<file path="config.mk">
export PLATFORM = ihp-sg13g2
export DESIGN_NAME = mips8_mc_controller_flat
export DESIGN_NICKNAME = d
export VERILOG_FILES = /design/src/rtl/mips8_mc_controller_if.sv /design/src/rtl/mips8_mc_controller.sv /design/src/flat_wrapper.sv
export SDC_FILE = /design/constraint.sdc
export NUM_CORES = 1
export LEC_CHECK = 0
export ABC_AREA = 1
export BUFFER_PORTS_ARGS = -buffer_cell sg13g2_buf_4
export CAP_MARGIN = 20
export CORE_AREA = 35 35 98 101
export DETAILED_ROUTE_END_ITERATION = 10
export DIE_AREA = 0 0 133 136
export HOLD_SLACK_MARGIN = 0.03
export MAX_ROUTING_LAYER = Metal4
export PLACE_DENSITY = 0.62
export SYNTH_ARGS = -nofsm -noshare
export SYNTH_HDL_FRONTEND = slang
export SYNTH_SLANG_ARGS = --single-unit
</file>
<file path="constraint.sdc">
create_clock -name clk -period 1.4 [get_ports clk]
set_input_delay 0.07 -clock clk [delete_from_list [all_inputs] [get_ports clk]]
set_output_delay 0.07 -clock clk [all_outputs]
set_load 0.05 [all_outputs]
</file>
<file path="src/rtl/mips8_mc_controller_if.sv">
// Control bus between the mips8 multicycle controller and its datapath.
// Inputs to the controller: op, funct (instruction fields), zero (ALU flag),
// memready (memory access completes this cycle).
// Outputs from the controller: memory strobes, datapath selects and enables,
// illegal-instruction pulse and the current state for debug.
// master = controller side, slave = datapath/memory side.
interface mips8_mc_controller_if;
   logic [5:0] op;
   logic [5:0] funct;
   logic       zero;
   logic       memready;
   logic       memread;
   logic       memwrite;
   logic       alusrca;
   logic [1:0] alusrcb;
   logic       iord;
   logic       memtoreg;
   logic       regdst;
   logic       regwrite;
   logic [1:0] pcsource;
   logic       pcen;
   logic [3:0] irwrite;
   logic [2:0] alucontrol;
   logic       illegal;
   logic [3:0] state;

   modport master (
      input  op, funct, zero, memready,
      output memread, memwrite, alusrca, alusrcb, iord, memtoreg, regdst,
             regwrite, pcsource, pcen, irwrite, alucontrol, illegal, state
   );

   modport slave (
      output op, funct, zero, memready,
      input  memread, memwrite, alusrca, alusrcb, iord, memtoreg, regdst,
             regwrite, pcsource, pcen, irwrite, alucontrol, illegal, state
   );
endinterface

</file>
<file path="src/rtl/mips8_mc_controller.sv">
// Multicycle control FSM for the 8-bit MIPS-subset datapath.
// Ports:
//   clk   - rising-edge clock
//   reset - asynchronous active-low reset
//   bus   - controller side of mips8_mc_controller_if (instruction fields,
//           zero flag, memready in; all datapath/memory controls out)
//
// state    | meaning
// ---------+-----------------------------------------------
// FETCH1-4 | read instruction byte n, PC += 1 per byte
// DECODE   | branch target into ALUOut, dispatch on op
// MEMADR   | compute A + imm for LB/SB
// LBRD     | read data memory, wait for memready
// LBWR     | write loaded byte into rt
// SBWR     | write B to data memory, wait for memready
// RTYPEEX  | A op B
// RTYPEWR  | write ALUOut into rd
// BEQEX    | A - B, take branch when zero
// JEX      | load jump target into PC
// ADDIEX   | A + imm
// ADDIWR   | write ALUOut into rt
module mips8_mc_controller (
   input  logic                      clk,
   input  logic                      reset,
   mips8_mc_controller_if.master     bus
);

   typedef enum logic [3:0] {
      FETCH1  = 4'd0,
      FETCH2  = 4'd1,
      FETCH3  = 4'd2,
      FETCH4  = 4'd3,
      DECODE  = 4'd4,
      MEMADR  = 4'd5,
      LBRD    = 4'd6,
      LBWR    = 4'd7,
      SBWR    = 4'd8,
      RTYPEEX = 4'd9,
      RTYPEWR = 4'd10,
      BEQEX   = 4'd11,
      JEX     = 4'd12,
      ADDIEX  = 4'd13,
      ADDIWR  = 4'd14,
      UNUSED  = 4'd15
   } state_e;

   localparam logic [5:0] OP_LB    = 6'b100000;
   localparam logic [5:0] OP_SB    = 6'b101000;
   localparam logic [5:0] OP_RTYPE = 6'b000000;
   localparam logic [5:0] OP_BEQ   = 6'b000100;
   localparam logic [5:0] OP_J     = 6'b000010;
   localparam logic [5:0] OP_ADDI  = 6'b001000;

   localparam logic [2:0] ALU_ADD  = 3'b010;
   localparam logic [2:0] ALU_SUB  = 3'b110;

   state_e state_q, state_d;

   // Decoded ALU operation for R-type; valid_o flags a listed funct.
   function automatic logic [3:0] funct_dec(input logic [5:0] f);
      case (f)
         6'b100000: funct_dec = {1'b1, 3'b010};
         6'b100010: funct_dec = {1'b1, 3'b110};
         6'b100100: funct_dec = {1'b1, 3'b000};
         6'b100101: funct_dec = {1'b1, 3'b001};
         6'b101010: funct_dec = {1'b1, 3'b111};
         default:   funct_dec = {1'b0, 3'b010};
      endcase
   endfunction

   logic [3:0] fdec;
   assign fdec = funct_dec(bus.funct);

   always_ff @(posedge clk or negedge reset) begin
      if (!reset) state_q <= FETCH1;
      else        state_q <= state_d;
   end

   assign bus.state = state_q;

   always_comb begin
      state_d        = state_q;
      bus.memread    = 1'b0;
      bus.memwrite   = 1'b0;
      bus.alusrca    = 1'b0;
      bus.alusrcb    = 2'b00;
      bus.iord       = 1'b0;
      bus.memtoreg   = 1'b0;
      bus.regdst     = 1'b0;
      bus.regwrite   = 1'b0;
      bus.pcsource   = 2'b00;
      bus.pcen       = 1'b0;
      bus.irwrite    = 4'b0000;
      bus.alucontrol = ALU_ADD;
      bus.illegal    = 1'b0;
      // Gating on reset keeps every strobe low the instant reset asserts,
      // not only after the next clock edge.
      if (reset) begin
         case (state_q)
            FETCH1, FETCH2, FETCH3, FETCH4: begin
               bus.memread = 1'b1;
               bus.iord    = 1'b1;
               bus.alusrca = 1'b1;
               bus.alusrcb = 2'b01;
               bus.irwrite = 4'(bus.memready) << state_q[1:0];
               bus.pcen    = bus.memready;
               // FETCH4 + 1 lands on DECODE.
               if (bus.memready) state_d = state_e'(state_q + 4'd1);
            end
            DECODE: begin
               bus.alusrca = 1'b1;
               bus.alusrcb = 2'b11;
               case (bus.op)
                  OP_LB, OP_SB: state_d = MEMADR;
                  OP_BEQ:       state_d = BEQEX;
                  OP_J:         state_d = JEX;
                  OP_ADDI:      state_d = ADDIEX;
                  OP_RTYPE: begin
                     if (fdec[3]) begin
                        state_d = RTYPEEX;
                     end else begin
                        state_d     = FETCH1;
                        bus.illegal = 1'b1;
                     end
                  end
                  default: begin
                     state_d     = FETCH1;
                     bus.illegal = 1'b1;
                  end
               endcase
            end
            MEMADR: begin
               bus.alusrcb = 2'b10;
               state_d     = (bus.op == OP_LB) ? LBRD : SBWR;
            end
            LBRD: begin
               bus.memread = 1'b1;
               if (bus.memready) state_d = LBWR;
            end
            LBWR: begin
               bus.regwrite = 1'b1;
               bus.regdst   = 1'b1;
               state_d      = FETCH1;
            end
            SBWR: begin
               bus.memwrite = 1'b1;
               if (bus.memready) state_d = FETCH1;
            end
            RTYPEEX: begin
               bus.alucontrol = fdec[2:0];
               state_d        = RTYPEWR;
            end
            RTYPEWR: begin
               bus.regwrite   = 1'b1;
               bus.memtoreg   = 1'b1;
               bus.alucontrol = fdec[2:0];
               state_d        = FETCH1;
            end
            BEQEX: begin
               bus.alucontrol = ALU_SUB;
               bus.pcsource   = 2'b01;
               bus.pcen       = bus.zero;
               state_d        = FETCH1;
            end
            JEX: begin
               bus.pcsource = 2'b10;
               bus.pcen     = 1'b1;
               state_d      = FETCH1;
            end
            ADDIEX: begin
               bus.alusrcb = 2'b10;
               state_d     = ADDIWR;
            end
            ADDIWR: begin
               bus.regwrite = 1'b1;
               bus.regdst   = 1'b1;
               bus.memtoreg = 1'b1;
               state_d      = FETCH1;
            end
            default: state_d = FETCH1;
         endcase
      end
   end

endmodule

</file>
<file path="src/flat_wrapper.sv">
// flat-port wrapper written by rule: the top's interface ports become plain ports
module mips8_mc_controller_flat 
  (clk, reset, bus_op, bus_funct, bus_zero, bus_memready, bus_memread, bus_memwrite, bus_alusrca, bus_alusrcb, bus_iord, bus_memtoreg, bus_regdst, bus_regwrite, bus_pcsource, bus_pcen, bus_irwrite, bus_alucontrol, bus_illegal, bus_state);
  mips8_mc_controller_if bus_i ();
  input  logic clk;
  input  logic reset;
  input wire logic [$bits(bus_i.op)-1:0] bus_op;
  input wire logic [$bits(bus_i.funct)-1:0] bus_funct;
  input wire logic [$bits(bus_i.zero)-1:0] bus_zero;
  input wire logic [$bits(bus_i.memready)-1:0] bus_memready;
  output wire logic [$bits(bus_i.memread)-1:0] bus_memread;
  output wire logic [$bits(bus_i.memwrite)-1:0] bus_memwrite;
  output wire logic [$bits(bus_i.alusrca)-1:0] bus_alusrca;
  output wire logic [$bits(bus_i.alusrcb)-1:0] bus_alusrcb;
  output wire logic [$bits(bus_i.iord)-1:0] bus_iord;
  output wire logic [$bits(bus_i.memtoreg)-1:0] bus_memtoreg;
  output wire logic [$bits(bus_i.regdst)-1:0] bus_regdst;
  output wire logic [$bits(bus_i.regwrite)-1:0] bus_regwrite;
  output wire logic [$bits(bus_i.pcsource)-1:0] bus_pcsource;
  output wire logic [$bits(bus_i.pcen)-1:0] bus_pcen;
  output wire logic [$bits(bus_i.irwrite)-1:0] bus_irwrite;
  output wire logic [$bits(bus_i.alucontrol)-1:0] bus_alucontrol;
  output wire logic [$bits(bus_i.illegal)-1:0] bus_illegal;
  output wire logic [$bits(bus_i.state)-1:0] bus_state;
  assign bus_i.op = bus_op;
  assign bus_i.funct = bus_funct;
  assign bus_i.zero = bus_zero;
  assign bus_i.memready = bus_memready;
  assign bus_memread = bus_i.memread;
  assign bus_memwrite = bus_i.memwrite;
  assign bus_alusrca = bus_i.alusrca;
  assign bus_alusrcb = bus_i.alusrcb;
  assign bus_iord = bus_i.iord;
  assign bus_memtoreg = bus_i.memtoreg;
  assign bus_regdst = bus_i.regdst;
  assign bus_regwrite = bus_i.regwrite;
  assign bus_pcsource = bus_i.pcsource;
  assign bus_pcen = bus_i.pcen;
  assign bus_irwrite = bus_i.irwrite;
  assign bus_alucontrol = bus_i.alucontrol;
  assign bus_illegal = bus_i.illegal;
  assign bus_state = bus_i.state;
  mips8_mc_controller u_core (.clk(clk), .reset(reset), .bus(bus_i));
endmodule
</file>
==> parameters.txt, run 1 <==
Parameter                              Value

Status
  Run status ... finished clean

Layout
  Inserted Diodes ... 0
  Final nets ... 182
  Layout cell share with drive strength beyond 1 ... 45.1%
  Highest-count cells in the layout ignoring fill and taps ... buf_4, nor2_1, nand2_1, inv_1, nand2_2
  Leading cell type in the layout, fill and taps excluded ... buf_4
  Area added between synthesis and finish ... 48.0%
  Max FFs per register ... 4

Clocking
  CTS Hold Buffers Added ... 0
  CTS buffer count ... 3
  Gates resized, CTS repair ... 0
  Clock tree from TritonCTS ... built
  Later-pin clock latency in the skew report ... between 0.1 and 0.15 ns
  Number of setup buffers added after CTS ... 0
  Number of sinks handled by clock tree synthesis ... 4
  CTS root buf ... buf_2
  Count of H-tree levels built during CTS ... 1
  Reg clk slew, reported paths ... around 0.030 ns
  Clock buffer depth ... 2

Die
  Die height ... approximately 140 µm
  Well-Tap Cells ... 0
  Horizontal die dimension ... 133 µm
  Number of rows created at floorplan ... 16
  Full die area ... 18100 µm²
  Starting Density ... 32.6%
  Core Footprint ... 3800 µm²
  Count of pins on the block boundary ... 40

Logic synthesis
  Library cells used by synthesis ... 23
  Synthesized netlist net count ... about 140
  Library cell occupying the most area in the post-synthesis netlist ... dfrbpq_1
  Top cells by area, synth ... dfrbpq_1, nor2_1, nand2_1
  Number of warning messages in the yosys log ... 1
  Avg Synthesized Cell Area ... slightly above 10 µm²
  Part of the Yosys area used for sequential elements ... 15.8%
  Combined area of all synthesized cells ... 1240 µm²
  Number of register bits inferred by synthesis ... 4
  Count of mapped cells out of synthesis ... 122
  Portion of synthesized cell area occupied by the leading cell type ... about 16%

GRT
  Vias in the first global route ... 884
  Number of antenna violations at the first check in global routing ... 0
  Maximum number of pins on one net before global-route repair ... 9
  Aggregate global routing overflow ... 0
  Wire length of the first global-routing pass ... 5860 µm
  Metal2 layer usage reported by global route ... 6.87%
  Metal4 Use GR ... 0%
  Most used routing layer ... Metal2
  Total global-route track usage ... 4.14%
  Metal3 capacity usage during global routing ... under 10%

Route
  Mean routed wirelength per cell ... between 20 and 25 µm
  Post-route DRC ... 0
  Via Count ... 846
  Starting DRT DRC Count ... 12
  Final routed wirelength across all metal layers ... 3990 µm
  Average vias per placed instance ... 5.16
  Remaining number of nets flagged by the antenna check after routing ... 0
  Drt pass-1 iters ... 4

Timing
  Fin Hold WS ... 0.132 ns
  Slew Limit Headroom ... roughly nine tenths
  Worst clock skew ... slightly below 0.002 ns
  Endpoints failing setup ... 0
  Tmin final ... between 1 and 1.5 ns
  Fin worst setup slack ... 0.182 ns
  Accumulated negative setup slack ... 0 ns
  Hold Fails Final Rpt ... 0
  Max Transition Viols Final ... 0
  Transition time of the tightest slew-check pin ... 0.211 ns
  Timing-limited maximum frequency ... 821 MHz
  Number of max-fanout violations in the final report ... 0
  Final Cycle Share ... 87.0%
  RSZ-0062 raised after global routing ... no

Pwr
  Switching Power ... slightly below 700 µW
  Power per unit of standard cell area ... 684 nW/µm²
  Reported leakage power ... 133 nW
  Internal ... around 580 µW
  Sequential group share of total power ... a little under a quarter
  VDD IR-drop max ... 6770 µV
  Total power consumption of the routed design ... 1.25 mW
  Clock group share of total power ... 5.6%
  Net switching share of the total power ... 54.1%
  Portion of total power attributed to combinational logic ... 70.4%

Worst setup path
  CP Max Fanout ... 6
  Endpoint class of the critical path ... primary output
  Cell depth of the worst flop-to-flop path ... 9
  CP Data Arrival Time ... 1.15 ns
  Startpoint-to-endpoint class of the critical path ... reg -> out
  Required arrival time at the worst endpoint ... 1.33 ns
  Type of element launching the critical path ... flop

Job
  Count of max-cap constraint violations ... 0

Place
  Final weighted congestion in routability-driven placement ... about 0.64
  Count of buffers from port buffering ... 39
  HPWL after detailed placement ... 3580 µm
  Worst setup timing slack at the placement stage ... 0.329 ns

Min path
  Hold crit path type ... in -> async
cell families (layout without fill, tap and decap cells):
kind of cell           after synthesis  count (layout)  synth area share, %
AOI/OAI and AO/OA                   13              13                 10.7
buffers and inverters               20              62                 12.3
DFF                                  4               4                 15.8
and+or+nand+nor                     85              85                 61.2
final cells by class:
cell class                 instances  area [µm²]
clock buffer                       3        27.2
fill                             259        1970
inverter                          18         122
multi-input combinational         98         909
sequential                         4         196
timing repair buffer              41         581
synth_stat cells, drive strengths merged:
library cell,n
a21oi,7
a22oi,2
buf,2
dfrbpq,4
inv,18
nand2,30
nand2b,2
nand3,8
nand3b,1
nand4,2
nor2,28
nor2b,4
nor3,9
nor4,1
o21ai,4
worst max-delay path: stages (launching register included):
cell and delay (ns):
dfrbpq_1 0.26, inv_2 0.10, nor2_2 0.10, inv_1 0.08, nor2_2 0.09, nand2_1 0.08, nor3_1 0.13, buf_4 0.16
per-layer routing:
metal / vias up / wire length, µm
Metal5: - / 0
Metal4: 0 / 6
Metal3: 4 / 1920
Metal2: 366 / 2060
Metal1: 476 / -
final timing paths:
check                                      end                 from  slack [ns]
setup / recovery                   bus_illegal  u_core.bus.state[2]        0.18
hold reg to reg            u_core.bus.state[0]  u_core.bus.state[0]        0.37
min in group clk           u_core.bus.state[3]            bus_op[3]        0.27
setup reg to reg           u_core.bus.state[2]  u_core.bus.state[2]        0.37
hold / removal             u_core.bus.state[0]                reset        0.13
max in group asynchronous  u_core.bus.state[3]                reset        1.25
power by group through the flow:
stage / Sequential [mW] / Clock (mW) / Combinational (mW)
after CTS: 0.302 / 0.0735 / 0.901
after detailed placement: 0.303 / 0 / 0.898
after floorplan: 0.364 / 0 / 0.549
after global routing: 0.309 / 0.0812 / 0.958
final: 0.301 / 0.0702 / 0.884
after global placement: 0.301 / 0 / 0.901
metrics by stage:
step           utilization [%]  cells  area (µm²)
3_5_place_dp              47.5    161        1810
6_report                  48.2    164        1830
5_1_grt                   48.2    164        1830
2_1_floorplan                -    122        1260
3_3_place_gp              47.5    161        1810
4_1_cts                   48.2    164        1830
No activity file was read; power rests on OpenSTA's default activity.
==> run 2, diff against run 1 <==
--- a/config.mk
+++ b/config.mk
@@ -8,12 +8,15 @@
 export ABC_AREA = 1
 export BUFFER_PORTS_ARGS = -buffer_cell sg13g2_buf_4
 export CAP_MARGIN = 20
-export CORE_AREA = 35 35 98 101
+export CELL_PAD_IN_SITES_DETAIL_PLACEMENT = 0
+export CELL_PAD_IN_SITES_GLOBAL_PLACEMENT = 2
+export CORE_MARGIN = 35
+export CORE_UTILIZATION = 26
+export CTS_CLUSTER_DIAMETER = 50
 export DETAILED_ROUTE_END_ITERATION = 10
-export DIE_AREA = 0 0 133 136
 export HOLD_SLACK_MARGIN = 0.03
 export MAX_ROUTING_LAYER = Metal4
-export PLACE_DENSITY = 0.62
+export PLACE_DENSITY = 0.89
 export SYNTH_ARGS = -nofsm -noshare
 export SYNTH_HDL_FRONTEND = slang
 export SYNTH_SLANG_ARGS = --single-unit
==> parameters.txt, run 2 (same netlist as run 1, synthesis figures left out) <==
Parameter                              Value

Timing
  Number of max-fanout violations in the final report ... 0
  Accumulated negative setup slack ... 0 ns
  Hold Fails Final Rpt ... 0
  Final Cycle Share ... between 80% and 90%
  Endpoints failing setup ... 0
  Max Transition Viols Final ... 0
  Slew Limit Headroom ... 91.2%
  RSZ-0062 raised after global routing ... no
  Worst clock skew ... 0.00165 ns
  Transition time of the tightest slew-check pin ... 0.221 ns
  Fin Hold WS ... 0.223 ns
  Tmin final ... ~1.2 ns
  Fin worst setup slack ... 0.186 ns
  Timing-limited maximum frequency ... 824 MHz

Clocking
  CTS root buf ... buf_2
  Reg clk slew, reported paths ... 0.03 ns
  CTS Hold Buffers Added ... 0
  CTS buffer count ... 3
  Number of setup buffers added after CTS ... 0
  Number of sinks handled by clock tree synthesis ... 4
  Clock buffer depth ... 2
  Gates resized, CTS repair ... 0
  Count of H-tree levels built during CTS ... 1
  Clock tree from TritonCTS ... built
  Later-pin clock latency in the skew report ... 0.13 ns

Place
  Count of buffers from port buffering ... 39
  HPWL after detailed placement ... 3720 µm
  Final weighted congestion in routability-driven placement ... 0.652
  Worst setup timing slack at the placement stage ... approximately 0.34 ns
  Placed cell count ... 162
  Area after DPL ... 1810 µm²

Layout
  Final std cell area, no fill ... between 1500 and 2000 µm²
  Inserted Diodes ... 0
  Area added between synthesis and finish ... 48.6%
  Final nets ... 183
  Post-Layout Cell Count ... 165
  Highest-count cells in the layout ignoring fill and taps ... buf_4, nor2_1, nand2_1, inv_1, nand2_2
  Area of combinational cells with multiple inputs ... 909 µm²
  Register area ... 196 µm²
  Leading cell type in the layout, fill and taps excluded ... buf_4
  Layout cell share with drive strength beyond 1 ... 44.8%
  Max FFs per register ... 4
  Filler cells ... 299

Die
  Starting Density ... 28.1%
  Well-Tap Cells ... 0
  Die height ... 139 µm
  Full die area ... 19300 µm²
  Count of pins on the block boundary ... 40
  Number of rows created at floorplan ... 17
  Core Footprint ... 4410 µm²
  Horizontal die dimension ... 139 µm

GRT
  Vias in the first global route ... 964
  Number of antenna violations at the first check in global routing ... 0
  Maximum number of pins on one net before global-route repair ... 9
  Total global-route track usage ... 4.01%
  Aggregate global routing overflow ... 0
  Wire length of the first global-routing pass ... 6310 µm

Route
  Drt pass-1 iters ... 4
  Mean routed wirelength per cell ... 25.0 µm
  Remaining number of nets flagged by the antenna check after routing ... 0
  Starting DRT DRC Count ... 32
  Via Count ... 870
  Final routed wirelength across all metal layers ... 4130 µm
  Average vias per placed instance ... 5.27
  Post-route DRC ... 0

Min path
  Hold crit path type ... in -> reg
  Worst hold path cell count ... 3

Worst setup path
  Required arrival time at the worst endpoint ... roughly 1.3 ns
  Type of element launching the critical path ... flop
  CP Data Arrival Time ... around 1.1 ns
  Critical-path cell with the highest stage delay ... dfrbpq_1
  Crit path largest cell delay ... 0.26 ns
  Cell repeated most along the worst path ... nor2_2
  Endpoint class of the critical path ... primary output
  Cell depth of the worst flop-to-flop path ... 9
  CP Max Fanout ... 6
  Startpoint-to-endpoint class of the critical path ... reg -> out
  Ordered cell list for the critical path ... inv_2 -> nor2_2 -> inv_1 -> nor2_2 -> nand2_1 -> nor3_1 -> buf_4

Pwr
  Reported leakage power ... ~170 nW
  Power per unit of standard cell area ... 691 nW/µm²
  VDD IR-drop max ... 8560 µV

Status
  Run status ... finished clean

Job
  Count of max-cap constraint violations ... 0
==> run 2: routing by layer <==
metal | wire length (µm) | GRT usage (%) | vias to the layer above | share of wire (%)
Metal1 | - | - | 476 | -
Metal2 | 2060 | 6.39 | 394 | 50
Metal3 | 2070 | 5.30 | 0 | 50
Metal4 | 0 | 0 | 0 | 0
Metal5 | 0 | - | - | 0
==> run 2: area by class of cell <==
cell class / instances / share of cell area [%]
Clock buffer: 3 / 1.48
Sequential cell: 4 / 10.6
Timing Repair Buffer: 42 / 31.9
Inverter: 18 / 6.60
Multi-Input combinational cell: 98 / 49.4
==> run 2: worst paths after layout <==
kind                                     start                  end  slack, ns
setup / recovery           u_core.bus.state[2]          bus_illegal       0.19
hold / removal                           reset  u_core.bus.state[1]       0.22
setup reg to reg           u_core.bus.state[2]  u_core.bus.state[2]       0.37
hold reg to reg            u_core.bus.state[0]  u_core.bus.state[0]       0.37
max in group asynchronous                reset  u_core.bus.state[0]       1.09
min in group asynchronous                reset  u_core.bus.state[2]       0.28
==> run 2: report_power, final <==
group,switching (mW),internal [mW]
clock network,0.0282,0.0417
logic,0.595,0.307
registers,0.0699,0.231
total,0.693,0.580
==> run 2: stage by stage <==
stage          total power [mW]  util [%]
6_report                   1.27      41.8
3_3_place_gp               1.22      41.1
2_1_floorplan             0.913         -
4_1_cts                    1.30      41.8
3_5_place_dp               1.22      41.1
5_1_grt                    1.37      41.8
==> run 2: worst max-delay path, delay by kind of cell (launching register included) <==
family	cells	cell delay, ns
buffers and inverters	3	0.35
flip-flops	1	0.26
AND/OR/NAND/NOR	4	0.41
==> run 3, diff against run 2 <==
--- a/config.mk
+++ b/config.mk
@@ -14,6 +14,7 @@
 export CORE_UTILIZATION = 26
 export CTS_CLUSTER_DIAMETER = 50
 export DETAILED_ROUTE_END_ITERATION = 10
+export GPL_TIMING_DRIVEN = 0
 export HOLD_SLACK_MARGIN = 0.03
 export MAX_ROUTING_LAYER = Metal4
 export PLACE_DENSITY = 0.89
==> parameters.txt, run 3 (same netlist as run 1, synthesis figures left out) <==
Parameter                              Value

Worst setup path
  Cell depth of the worst flop-to-flop path ... 10
  Worst flop-to-flop path startpoint ... u_core.bus.state[3]
  Crit path launch ... u_core.bus.state[3]
  Type of element launching the critical path ... flop
  Slack of the worst reg-to-reg path ... approximately 0.33 ns
  Required arrival time at the worst endpoint ... 1.33 ns
  CP Max Fanout ... 8
  CP Capture Point ... bus_alucontrol[0]
  Startpoint-to-endpoint class of the critical path ... reg -> out
  Worst reg2reg endpoint ... u_core.bus.state[2]
  Endpoint class of the critical path ... primary output
  CP Data Arrival Time ... roughly 1.2 ns

Die
  Well-Tap Cells ... 0
  Die height ... roughly 140 µm
  Core Footprint ... between 4000 and 5000 µm²
  Count of pins on the block boundary ... 40
  Starting Density ... between 20% and 30%
  Full die area ... 19300 µm²
  Number of rows created at floorplan ... 17
  Horizontal die dimension ... ~140 µm

Timing
  Endpoints failing setup ... 0
  Transition time of the tightest slew-check pin ... between 0.2 and 0.25 ns
  Hold Fails Final Rpt ... 0
  Accumulated negative setup slack ... 0 ns
  Tmin final ... 1.26 ns
  Slew Limit Headroom ... 91.9%
  RSZ-0062 raised after global routing ... no
  Max Transition Viols Final ... 0
  Final Cycle Share ... 90.2%
  Worst clock skew ... between 0.004 and 0.005 ns
  Number of max-fanout violations in the final report ... 0
  Timing-limited maximum frequency ... 792 MHz

Clocking
  Later-pin clock latency in the skew report ... roughly 0.14 ns
  CTS buffer count ... 3
  CTS root buf ... buf_2
  Reg clk slew, reported paths ... 0.03 ns
  Number of sinks handled by clock tree synthesis ... 4
  Count of H-tree levels built during CTS ... 1
  Clock tree from TritonCTS ... built
  Clock buffer depth ... 2

Route
  Post-route DRC ... 0
  Via Count ... approximately 860
  Final routed wirelength across all metal layers ... 4200 µm
  Mean routed wirelength per cell ... 25.3 µm
  Starting DRT DRC Count ... 15
  Drt pass-1 iters ... 4
  Remaining number of nets flagged by the antenna check after routing ... 0
  Average vias per placed instance ... 5.20

Layout
  Filler cells ... 306
  Area added between synthesis and finish ... 50.7%
  Highest-count cells in the layout ignoring fill and taps ... buf_4, nor2_1, nand2_1, inv_1, nand2_2
  Final nets ... 184
  Max FFs per register ... 4
  Inserted Diodes ... 0
  Post-Layout Cell Count ... ~170
  Leading cell type in the layout, fill and taps excluded ... buf_4
  Final std cell area, no fill ... 1870 µm²
  Layout cell share with drive strength beyond 1 ... 45.8%

Pwr
  Net switching share of the total power ... 53.2%
  Total power consumption of the routed design ... between 1 and 1.5 mW
  VDD IR-drop max ... ~4700 µV
  Portion of total power attributed to combinational logic ... 72.6%
  Sequential group share of total power ... 22.1%
  Power per unit of standard cell area ... about 700 nW/µm²
  Internal ... 608 µW
  Reported leakage power ... 169 nW
  Clock group share of total power ... 5.4%
  Switching Power ... approximately 690 µW

Place
  Count of buffers from port buffering ... 39
  Final weighted congestion in routability-driven placement ... 0.652
  HPWL after detailed placement ... roughly 3800 µm
  Area after DPL ... around 1800 µm²
  Placed cell count ... around 160

Status
  Run status ... finished clean

Job
  Count of max-cap constraint violations ... 0

GRT
  Wire length of the first global-routing pass ... ~6400 µm
  Total global-route track usage ... 4.06%
  Number of antenna violations at the first check in global routing ... 0
  Maximum number of pins on one net before global-route repair ... 9
  Aggregate global routing overflow ... 0
  Vias in the first global route ... 929

Min path
  Hold crit path type ... in -> async
[run 3: cell count changes in the layout (fill, tap and decap cells not counted)]
cell	change
buf_2	+1
buf_1	-1
buf_8	+1
[run 3: final cells by class]
| class | count | area (µm²) | area share (%) |
|---|---|---|---|
| Buffer | 2 | 30.8 | 1.65 |
| Multi-Input combinational cell | 98 | 909 | 48.7 |
| Sequential cell | 4 | 196 | 10.5 |
| Inverter | 18 | 122 | 6.51 |
| Timing Repair Buffer | 41 | 582 | 31.2 |
| Clock buffer | 3 | 27.2 | 1.46 |
[run 3: worst min-delay path by stage]
| stage | startpoint | to | slack, ns |
|---|---|---|---|
| after floorplan | reset | u_core.bus.state[0] | 0.17 |
| after global placement | reset | u_core.bus.state[0] | 0.30 |
| after detailed placement | reset | u_core.bus.state[2] | 0.26 |
| after CTS | reset | u_core.bus.state[3] | 0.12 |
| after global routing | reset | u_core.bus.state[2] | 0.11 |
| final | reset | u_core.bus.state[3] | 0.12 |
[run 3: power groups by stage]
| stage | Clock, mW | Sequential (mW) | Combinational, mW |
|---|---|---|---|
| after floorplan | 0 | 0.364 | 0.549 |
| after global placement | 0 | 0.288 | 0.955 |
| after detailed placement | 0 | 0.289 | 0.960 |
| after CTS | 0.0737 | 0.288 | 0.964 |
| after global routing | 0.0798 | 0.293 | 1.03 |
| final | 0.0700 | 0.287 | 0.944 |
[run 3: stage by stage]
step / hold WS [ns] / util, % / setup WS (ns)
global placement: 0.298 / 41.3 / 0.250
floorplan: 0.167 / - / 0.0202
CTS: 0.115 / 42.3 / 0.0529
detailed placement: 0.255 / 41.7 / 0.211
finish: 0.116 / 42.3 / 0.137
global route: 0.108 / 42.3 / 0.0130
[run 3: repair_timing]
| action | in CTS | in global routing |
|---|---|---|
| setup buffers | 0 | 0 |
| setup endpoints to repair | 0 | 4 |
| gates resized for setup | 0 | 1 |
| hold buffers | 0 | 0 |
[run 3: per-layer routing]
metal | routed length [µm] | vias up | global-route usage, %
Metal4 | 0 | 0 | 0
Metal3 | 2040 | 0 | 5.37
Metal1 | - | 479 | -
Metal5 | 0 | - | -
Metal2 | 2160 | 384 | 6.49
[run 3: critical path, cell delays in order, from the launching register on]
cell	delay, ns
dfrbpq_1	0.20
buf_8	0.08
buf_2	0.13
nand2_2	0.10
inv_1	0.05
nand3_1	0.10
nor2_1	0.11
nand2_1	0.07
a21oi_1	0.08
buf_4	0.14
